===== config.mk =====
export PLATFORM = ihp-sg13g2
export DESIGN_NAME = cop_instr_sequencer
export DESIGN_NICKNAME = d
export VERILOG_FILES = /design/src/rtl/cop_instr_sequencer.sv
export SDC_FILE = /design/constraint.sdc
export NUM_CORES = 1
export LEC_CHECK = 0
export ABC_CLOCK_PERIOD_IN_PS = 1900
export BUFFER_PORTS_ARGS = -buffer_cell sg13g2_buf_2
export CORE_ASPECT_RATIO = 1.2
export CORE_MARGIN = 25
export CORE_UTILIZATION = 23
export DETAILED_ROUTE_END_ITERATION = 16
export GPL_ROUTABILITY_DRIVEN = 0
export PLACE_DENSITY_LB_ADDON = 0.1
export SETUP_SLACK_MARGIN = 0.3
export SYNTH_ARGS = -nofsm -noshare
export SYNTH_HDL_FRONTEND = slang
export SYNTH_SLANG_ARGS = --single-unit

===== constraint.sdc =====
create_clock -name clk -period 1.9 [get_ports clk]
set_clock_uncertainty 0.15 [all_clocks]
set_input_delay 0.095 -clock clk [delete_from_list [all_inputs] [get_ports clk]]
set_output_delay 0.095 -clock clk [all_outputs]
set_load 0.1 [all_outputs]

===== src/rtl/cop_instr_sequencer.sv =====
// Program sequencer for the matrix coprocessor. It stores a short instruction list and
// issues one word at a time, each with a start pulse, then waits for the cop_done handshake.
module cop_instr_sequencer #(
  parameter int INSTR_W = 22,
  parameter int DEPTH   = 32,
  parameter int ADDR_W  = 5,
  parameter int TIMEOUT = 1023
) (
  input  logic               clk,
  input  logic               rst,
  input  logic               load_en,
  input  logic [ADDR_W-1:0]  load_addr,
  input  logic [INSTR_W-1:0] load_data,
  input  logic [ADDR_W:0]    prog_len,
  input  logic               run,
  input  logic               step_mode,
  input  logic               step,
  input  logic               abort,
  input  logic               cop_done,
  output logic [INSTR_W-1:0] instr,
  output logic               start,
  output logic [ADDR_W-1:0]  pc,
  output logic               busy,
  output logic               halted,
  output logic               timeout_err
);

  localparam int              CNT_W   = $clog2(TIMEOUT + 1);
  localparam logic [ADDR_W:0] DEPTH_L = (ADDR_W + 1)'(DEPTH);
  localparam logic [3:0]      OP_HALT = 4'b0000;

  typedef enum logic [2:0] {
    IDLE, FETCH, ISSUE, WAIT, ADVANCE, PAUSE, DONE, ERR
  } state_t;

  state_t               state_q, state_d;
  logic [INSTR_W-1:0]   mem [DEPTH];
  logic [CNT_W-1:0]     wait_cnt;
  logic [ADDR_W:0]      eff_len;
  logic                 last_instr;

  assign eff_len    = (prog_len > DEPTH_L) ? DEPTH_L : prog_len;
  assign last_instr = (({1'b0, pc} + 1'b1) == eff_len);

  // NOTE: program memory has no reset; contents must survive rst and it maps onto RAM.
  always_ff @(posedge clk) begin
    if (load_en && !busy) mem[load_addr] <= load_data;
  end

  // NOTE: state registers use non-blocking assignments so every flop samples pre-edge values.
  always_ff @(posedge clk or posedge rst) begin
    if (rst) state_q <= IDLE;
    else     state_q <= state_d;
  end

  // NOTE: state_d gets a default before the case so no path can infer a latch.
  always_comb begin
    state_d = state_q;
    if (abort) begin
      state_d = IDLE;
    end else begin
      unique case (state_q)
        IDLE, DONE, ERR: if (run) state_d = (eff_len == '0) ? DONE : FETCH;
        FETCH:           state_d = ISSUE;
        // start is only raised for a non-halt word, so it doubles as the halt decode here
        ISSUE:           state_d = start ? WAIT : DONE;
        WAIT: begin
          if (cop_done)                            state_d = ADVANCE;
          else if (wait_cnt == CNT_W'(TIMEOUT - 1)) state_d = ERR;
        end
        ADVANCE: begin
          if (last_instr)     state_d = DONE;
          else if (step_mode) state_d = PAUSE;
          else                state_d = FETCH;
        end
        PAUSE:           if (step) state_d = FETCH;
        default:         state_d = IDLE;
      endcase
    end
  end

  // The instr register is the memory read register: the word addressed in FETCH lands
  // in instr on the same edge that raises start, giving ISSUE a valid word and pulse.
  always_ff @(posedge clk or posedge rst) begin
    if (rst) begin
      pc       <= '0;
      instr    <= '0;
      start    <= 1'b0;
      wait_cnt <= '0;
    end else begin
      start <= 1'b0;
      if (abort) begin
        pc <= '0;
      end else begin
        unique case (state_q)
          IDLE, DONE, ERR: if (run && eff_len != '0) pc <= '0;
          FETCH: begin
            if (mem[pc][3:0] != OP_HALT) begin
              instr <= mem[pc];
              start <= 1'b1;
            end
          end
          ISSUE:   wait_cnt <= '0;
          WAIT:    wait_cnt <= wait_cnt + 1'b1;
          ADVANCE: if (!last_instr) pc <= pc + 1'b1;
          default: ;
        endcase
      end
    end
  end

  assign busy        = (state_q == FETCH) || (state_q == ISSUE) || (state_q == WAIT) ||
                       (state_q == ADVANCE) || (state_q == PAUSE);
  assign halted      = (state_q == DONE);
  assign timeout_err = (state_q == ERR);

endmodule


==> impl_results.md, run 1 <==
* Register area share after synthesis at 0.567
* Final setup vio count at 23
* Largest net degree at the start of global routing at 17
* Number of global-route vias before repair at 23300
* WL per Instance at between 40 and 50 um
* 1st-pass router iterations at 4
* Failing checks: fanout limit, setup timing
* Post-DP HPWL at 116 mm
* Worst Path Buf+Inv at 6
* Total Power at 0.0542 W
* N_diodes at 0
* Initial antenna violation count at 2
* Rel. slew slack at 0.780
* Unrepaired setup endpoints after global routing: yes
* # clock sinks at 745
* Crit share post-route at 1.08
* Die width at 533 um
* DRT Wirelength at 158 mm
* Initial DRC Count at 809
* Syn Std Cell Area at 64400 um^2
* Syn avg cell area at 28.6 um^2
* Slew Viols, Final at 0
* Worst path cell trace: buf_8, buf_8, mux2_1, o21ai_1, nor2_2, a221oi_1, buf_2, a22oi_1, buf_4, nor4_2, nor2_2, buf_8, buf_8, mux2_1
* Nets at 3538
* Req. time, crit path at approximately 2 ns
* H-tree levels at 4
* DR vias/cell at 5.88
* Skew-Pair Late Insertion Delay at between 0.3 and 0.4 ns
* Most used DFF post-synth: dfrbpq_1
* Die Y at 630 um
* Number of max-cap violations at 0
* Global Route Metal4 Usage at 0.000416
* CTS tree: done
* GR Util Metal3 at 0.0978
* CP Launch Type: register
* Slowest CP cell: dfrbpq_2
* Worst slew pin tran at between 0.5 and 0.6 ns
* I/O pin cnt at 72
* Final worst setup slack at -0.153 ns
* Die area at 336000 um^2
* Min Tclk post-route at a little over 2 ns
* Drt drc at 0
* PortBufs at 71
* First-pass GRT wire length at 219 mm
* TritonCTS Buffers at approximately 110
* VDD IR max at 7.96 mV
* Tap cells at 0
* Final Core Density at 0.305
* Core area at 277000 um^2
* Dpl ws at -0.461 ns
* Initial Utilization at 0.232
* Gate Count Post-Synth at between 2000 and 2500
* WS Path Type: reg2reg
* Via count at 20600
* LEAKAGE at 12800 nW
* Power Density at 640 nW/um^2
* Gr busiest metal: Metal2
* Status: complete, but fails checks
* Top cell by count, worst path: buf_8
* Num rows at 152
* Fin. Hold Viols at 0
* Critical-path maximum fanout at 8
* Synth cell types at 40
* Max incr delay on CP at 0.21 ns
* Layout cell share with drive strength beyond 1 at 0.173
* Hold Crit Class: in2reg
* Fmax at 0.487 GHz
* Final ANT Viol Nets at 0
* GRT Metal2 Usage at 0.147
* Crit path arrival time at 2.15 ns
* Yosys top cell area share at 0.567
* Crit path capture type: register
* Number of synthesized register bits at 745
* Clock buffer depth at 3
* Clock slew at reported path FFs at 0.03 ns
* Root buf cell: buf_16
* Max-fanout violation count at 1
* Synth top area cells: dfrbpq_1, mux2_1, mux4_1
* GRT Util Overall at 0.0602
* Area growth syn-to-layout at 31.5%
* CP top delay family: buffers and inverters
* Synth warn at 1
* Total grt overflow at 0
* Yosys top cell by area: dfrbpq_1
-- worst min-delay path: cells and delay by family --
kind / cells / cell delay [ns]
buffers and inverters: 2 / 0.43
muxes: 1 / 0.08
-- metrics by stage --
stage               setup TNS [ns]  hold slack [ns]  instances  instance area (um^2)
finish                       -2.93            0.150       3499                 84600
global route                -39.20           0.0216       3499                 84600
CTS                          -4.76         0.000140       3436                 82500
detailed placement          -10.18            0.143       3183                 71700
global placement            -10.11            0.142       3183                 71700
floorplan                        0            0.110       2952                 69700
-- metal layers --
metal / share of wire / routed length (um)
Metal2: 0.55 / 87200
Metal3: 0.44 / 69900
Metal4: 0.0063 / 993
Metal5: 0.000089 / 14
-- final timing paths --
kind	start	end	slack [ns]	cells past startpoint
max reg2reg	pc[0]	instr[10]	-0.15	14
min reg2reg	instr[1]	instr[1]	0.15	2
max	pc[0]	instr[10]	-0.15	14
min in group asynchronous	rst	instr[14]	0.30	2
min	load_data[5]	mem[18][5]	0.15	3
max in group asynchronous	rst	instr[21]	1.05	4
-- cell type report --
class	count	area, um^2
tie cells	704	5110
fillers	17400	193000
multi-input cells	1206	24000
clock inverters	1	7.26
inverters	19	131
repair buffers	710	13700
flip-flops and latches	745	36500
clock buffers	114	5170
-- logic make-up after synthesis --
group | Yosys count | share of synthesized area
xor+xnor | 8 | 0.00180
flops | 745 | 0.567
buf+inv | 297 | 0.0618
other cells | 1 | 0.000113
compound gates | 70 | 0.0114
mux | 967 | 0.335
simple gates | 161 | 0.0226
-- where the power goes --
group / internal, W / switching, W
clock: 0.00871 / 0.00489
combinational: 0.00598 / 0.00353
sequential: 0.0290 / 0.00203
total: 0.0437 / 0.0104
-- flip-flops by register name (all words and copies together), names as in the netlist --
register,count
pc,5
mem,704
instr,22
state_q,3
wait_cnt,10
start,1
-- cells in the mapped netlist (2+ instances only) --
cell type,instances
and2_1,19
nand4_1,4
nor3_1,11
a221oi_1,9
buf_1,121
nand2b_1,11
nor2_1,37
nor4_1,5
and3_1,2
dfrbpq_1,745
a21o_1,6
nor3_2,3
mux4_1,203
inv_1,16
inv_8,2
buf_16,15
buf_8,53
a22oi_1,12
nand2_2,2
nor2b_2,5
xnor2_1,4
a21oi_1,9
xor2_1,4
nand2_1,29
buf_2,46
nand3_1,7
buf_4,43
nor4_2,2
nor2_2,2
o21ai_1,33
or2_1,4
nor2b_1,14
mux2_1,764
-- cell usage in the layout, fill, tap and decap left out, types with 28 or more instances in the layout --
cell	n
buf_1	240
buf_16	273
buf_2	141
buf_4	28
buf_8	102
dfrbpq_1	739
dlygate4sd3_1	40
mux2_1	763
mux4_1	203
nor2_1	36
o21ai_1	33
tiehi	704
-- repair_timing --
item,4_1_cts,5_1_grt
hold endpoints to repair,488,0
gates cloned,0,0
hold buffers,40,0
pin swaps,10,11
setup buffers,98,63
resized for setup,324,148
endpoints found under the setup margin,731,740
(Power assumes the default switching activity.)
==> inputs of run 2 (changes only) <==
--- a/config.mk
+++ b/config.mk
@@ -12,7 +12,6 @@
 export CORE_UTILIZATION = 23
 export DETAILED_ROUTE_END_ITERATION = 16
 export GPL_ROUTABILITY_DRIVEN = 0
-export PLACE_DENSITY_LB_ADDON = 0.1
 export SETUP_SLACK_MARGIN = 0.3
 export SYNTH_ARGS = -nofsm -noshare
 export SYNTH_HDL_FRONTEND = slang
==> run 2 against run 1 <==
The flow still finishes with violations (fanout limit, setup timing). Non-clock buffer count shrank 71. Worst setup slack gained 0.064 ns. Critical path depth is 2 lower. Fmax is 3.2% higher. Critical endpoint is now instr[8]. Highest routed layer unchanged.
==> impl_results.md, run 2 (same netlist as run 1, synthesis figures left out) <==
* Crit path arrival time at 2.07 ns
* Unrepaired setup endpoints after global routing: yes
* Initial DRC Count at 1028
* H-tree levels at 4
* Post-DP HPWL at about 96 mm
* Area growth syn-to-layout at 28.0%
* Total Power at 0.0540 W
* 1st-pass router iterations at 4
* LEAKAGE at about 13000 nW
* Failing checks: fanout limit, setup timing
* Reg with most FFs: mem
* DR vias/cell at 6.10
* # clock sinks at 745
* Tap cells at 0
* First-pass GRT wire length at 188 mm
* Largest net degree at the start of global routing at 17
* Core area at between 200000 and 300000 um^2
* Number of max-cap violations at 0
* Max reg flops at 704
* VDD IR max at 8.28 mV
* Crit share post-route at 1.05
* Most common cell after layout, fill and taps aside: mux2_1
* Die Y at 630 um
* Placed insts at 3133
* Final worst setup slack at -0.0893 ns
* Finished Layout Cells at between 3000 and 4000
* CTS tree: done
* Initial Utilization at 0.232
* Final setup vio count at 28
* DRT Wirelength at 133 mm
* Drt drc at 0
* Fin. Hold Viols at 0
* Via count at 20900
* Power Density at 655 nW/um^2
* Fmax at 0.503 GHz
* PortBufs at 71
* GRT Util Overall at 0.0491
* WL per Instance at 38.8 um
* Worst slew pin tran at 0.499 ns
* Die area at 336000 um^2
* Status: complete, but fails checks
* TritonCTS Buffers at about 110
* CP Launch Type: register
* Min Tclk post-route at between 1.5 and 2 ns
* Max-fanout violation count at 1
* Die width at 533 um
* Crit path capture type: register
* Final ANT Viol Nets at 0
* Skew-Pair Late Insertion Delay at 0.36 ns
* Initial antenna violation count at 6
* Total grt overflow at 0
* Number of global-route vias before repair at roughly 23000
* Slew Viols, Final at 0
* N_diodes at 0
* Largest registers: mem: 704 flops, instr: 22 flops, wait_cnt: 10 flops
* Most frequent cells in the layout: mux2_1, dfrbpq_1, tiehi, buf_1, buf_16
* Hold Crit Class: in2async
* WS Path Type: reg2reg
* Clock buffer depth at 3
* Critical-path maximum fanout at 8
* Nets at 3467
* Req. time, crit path at 1.98 ns
* Clock slew at reported path FFs at ~0.02 ns
* Rel. slew slack at 0.801
* Root buf cell: buf_16
* I/O pin cnt at 72
* Layout cell share with drive strength beyond 1 at 0.164
* Num rows at 152
## run 2: final timing paths
check	from	to	slack, ns	cells after the start
worst max register to register	pc[0]	instr[8]	-0.09	12
min in group clk	prog_len[3]	state_q[0]	0.13	7
worst min-delay path	rst	pc[0]	0.10	2
worst min register to register	instr[1]	instr[1]	0.16	2
worst max-delay path	pc[0]	instr[8]	-0.09	12
max in group asynchronous	rst	wait_cnt[8]	1.16	4
## run 2: routing by layer
metal   wire [um]  GRT usage  up-vias  part of all wire
Metal1          -          -    10700                 -
Metal2      68600      0.113     9897              0.52
Metal3      61600     0.0848      295              0.46
Metal4       2660   0.000648       12             0.020
Metal5        108          0        -           0.00081
## run 2: repair_timing
action / in CTS / in global routing
pin swaps: 14 / 8
hold endpoints to repair: 405 / 0
endpoints found under the setup margin: 735 / 738
hold buffers: 35 / 0
resized for setup: 255 / 150
setup buffers: 98 / 47
## run 2: power by group
group	total [W]	switching, W	internal [W]
logic	0.00949	0.00351	0.00598
registers	0.0311	0.00208	0.0290
clock network	0.0134	0.00466	0.00871
total	0.0540	0.0102	0.0437
## run 2: critical path: stages, from the launching register on
cell and delay [ns]:
dfrbpq_2 0.26, buf_8 0.12, buf_1 0.09, mux2_1 0.17, nor2_1 0.08, nor2_2 0.08, a221oi_1 0.16, a22oi_1 0.16
nor4_2 0.16, nor2_2 0.11, buf_2 0.11, buf_8 0.09, mux2_1 0.13
## run 2: through the flow
step | setup slack, ns | hold slack [ns] | instance area (um^2) | utilization | TNS, ns
2_1_floorplan | 0.0299 | 0.110 | 69700 | - | 0
3_3_place_gp | -0.231 | 0.129 | 70800 | 0.256 | -6.59
3_5_place_dp | -0.176 | 0.133 | 70800 | 0.256 | -4.38
4_1_cts | -0.117 | 0.0336 | 80100 | 0.289 | -2.08
5_1_grt | -0.237 | 0.0634 | 82400 | 0.297 | -12.13
6_report | -0.0893 | 0.101 | 82400 | 0.297 | -1.73
## run 2: final cells by class
class | count | area [um^2]
fillers | 17300 | 195000
clock inverters | 1 | 5.44
inverters | 19 | 136
flip-flops and latches | 745 | 36500
repair buffers | 639 | 11400
multi-input cells | 1206 | 24100
tie cells | 704 | 5110
clock buffers | 114 | 5170
==> inputs of run 3 (changes only) <==
--- a/config.mk
+++ b/config.mk
@@ -9,7 +9,7 @@
 export BUFFER_PORTS_ARGS = -buffer_cell sg13g2_buf_2
 export CORE_ASPECT_RATIO = 1.2
 export CORE_MARGIN = 25
-export CORE_UTILIZATION = 23
+export CORE_UTILIZATION = 40
 export DETAILED_ROUTE_END_ITERATION = 16
 export GPL_ROUTABILITY_DRIVEN = 0
 export SETUP_SLACK_MARGIN = 0.3
==> run 3 against run 2 <==
The run still ends with fanout limit, setup timing unresolved. Largest cell class unchanged. Critical endpoint is now instr[12]. Global-route usage grew 3.2 points. Register-to-register slack got worse by 0.11 ns. Final cell count is 1.6% lower. Non-clock buffer count shrank 55.
==> impl_results.md, run 3 (same netlist as run 1, synthesis figures left out) <==
* R2R setup slack at -0.20 ns
* DRT Wirelength at ~130 mm
* CTS tree: done
* Largest net degree at the start of global routing at 17
* Final Core Density at 0.513
* Initial antenna violation count at 0
* WL per Instance at 38.9 um
* Max-fanout violation count at 1
* CP top delay family: compound AO/OA/AOI/OAI gates
* Crit share post-route at 1.10
* Die Y at 490 um
* DRT Metal2 WL at 72.8 mm
* Most common cell after layout, fill and taps aside: mux2_1
* Crit path capture type: register
* Largest registers: mem: 704 flops, instr: 22 flops, wait_cnt: 10 flops
* Critical-path maximum fanout at 6
* Final ANT Viol Nets at 0
* I/O pin cnt at 72
* Number of max-cap violations at 0
* Min Tclk post-route at 2.10 ns
* Slowest CP cell: a221oi_1
* Worst path cell trace: buf_8, mux2_1, o21ai_1, nor4_1, o21ai_1, a221oi_1, buf_8, nor4_2, nor2_2, buf_2, buf_8, mux2_1
* Internal power at approximately 0.044 W
* Initial DRC Count at 1094
* Clock share of power at 0.249
* CP Launch Type: register
* N_diodes at 0
* Fin. Hold Viols at 0
* WS Path Type: reg2reg
* Number of filler cells placed in the layout at around 8000
* DR vias/cell at about 6.1
* Min-delay src: step
* Req. time, crit path at 1.97 ns
* Crit path arrival time at 2.17 ns
* # clock sinks at 745
* Failing checks: fanout limit, setup timing
* Max reg flops at 704
* LEAKAGE at 5580 nW
* Drt drc at 0
* Total grt overflow at 0
* Tap cells at 0
* Power share of the combinational group at 0.174
* R2r endpoint: instr[12]
* Power Density at 659 nW/um^2
* Metal3 Wirelength at approximately 56 mm
* Worst hold stages at 6
* Clock buffer depth at 3
* PortBufs at between 70 and 80
* TritonCTS Buffers at about 110
* Placed insts at approximately 3100
* Top cell by count, worst path: buf_8
* Initial Utilization at 0.405
* RR Startpoint: pc[0]
* Unrepaired setup endpoints after global routing: yes
* First-pass GRT wire length at 188 mm
* Net Switching at 0.0102 W
* VDD IR max at 9.90 mV
* Clock slew at reported path FFs at 0.03 ns
* Hold Crit Class: in2reg
* Layout cell share with drive strength beyond 1 at 0.156
* Via count at 20700
* Root buf cell: buf_16
* Slew Viols, Final at 0
* Dpl ws at -0.275 ns
* Max incr delay on CP at 0.31 ns
* Number of global-route vias before repair at 22800
* Reg with most FFs: mem
* Sequential power share at 0.578
* 1st-pass router iterations at 4
* Switching Share at 0.190
* Final worst setup slack at -0.199 ns
* Status: complete, but fails checks
* Crit path from: pc[0]
* Finished Layout Cells at 3373
* H-tree levels at 4
* Skew-Pair Late Insertion Delay at 0.35 ns
* Metal4 WL post-DR at roughly 2.5 mm
* Rel. slew slack at 0.808
* Fmax at 0.476 GHz
* Area growth syn-to-layout at 26.7%
* Hold Path Sink: state_q[0]
* Post-DP HPWL at approximately 95 mm
* Worst slew pin tran at 0.482 ns
* Final setup vio count at 40
* Die area at 204000 um^2
* R2R cell count at 12
* GRT Util Overall at 0.0815
* Die width at 416 um
* Nets at 3412
* Most frequent cells in the layout: mux2_1, dfrbpq_1, tiehi, buf_16, buf_1
* Num rows at 115
* Hold_ws at 0.0872 ns
* Worst Path Buf+Inv at 4
* Core area at between 150000 and 200000 um^2
run 3: cell types whose count changed in the layout (fill, tap and decap cells not counted), sizes merged:
cell / change
dlygate4sd3: -4
buf: -51
run 3: final cells by class:
cell class,count,area (um^2),area share
Sequential cell,745,36500,0.448
Multi-Input combinational cell,1206,24100,0.295
Timing Repair Buffer,584,10600,0.130
Clock buffer,114,5170,0.0634
Tie cell,704,5110,0.0626
Inverter,19,131,0.00160
Clock inverter,1,5.44,0.0000667
run 3: how the worst max path moves through the flow:
stage / end / slack, ns / cells after the start
2_1_floorplan: instr[0] / 0.03 / 11
3_3_place_gp: instr[15] / -0.26 / 11
3_5_place_dp: instr[15] / -0.27 / 11
4_1_cts: instr[19] / -0.24 / 10
5_1_grt: instr[14] / -0.39 / 13
6_report: instr[12] / -0.20 / 12
run 3: worst min-delay path: stages:
cell     delay [ns]
buf_2          0.05
nor3_1         0.03
a21oi_1        0.05
o21ai_1        0.09
a21oi_1        0.09
nor2b_1        0.10
run 3: repair_timing:
item                                   in CTS  in global routing
hold buffers                               31                  0
setup endpoints to repair                 736                734
pin swaps                                   9                 13
setup buffers                              63                 41
gates resized for setup                   282                157
endpoints found under the hold margin     368                  0
run 3: layer usage:
metal,vias to the layer above,part of all wire,global-route usage
Metal3,323,0.43,0.129
Metal2,9811,0.55,0.203
Metal4,6,0.019,0.000742
Metal5,-,0.00017,0
Metal1,10600,-,-
run 3: power groups by stage:
stage                     combinational [W]  clock (W)  sequential (W)
after floorplan                     0.00691          0          0.0310
after global placement              0.00869          0          0.0310
final                               0.00933     0.0134          0.0311
after detailed placement            0.00886          0          0.0312
after CTS                           0.00919     0.0134          0.0311
after global routing                0.00995     0.0140          0.0315
run 3: stage by stage:
step / TNS (ns) / power (W) / instance area [um^2]
after floorplan: 0 / 0.0379 / 69700
after global placement: -50.19 / 0.0397 / 70300
after detailed placement: -45.22 / 0.0401 / 70300
after CTS: -4.95 / 0.0537 / 79500
after global routing: -23.00 / 0.0554 / 81600
final: -3.95 / 0.0538 / 81600
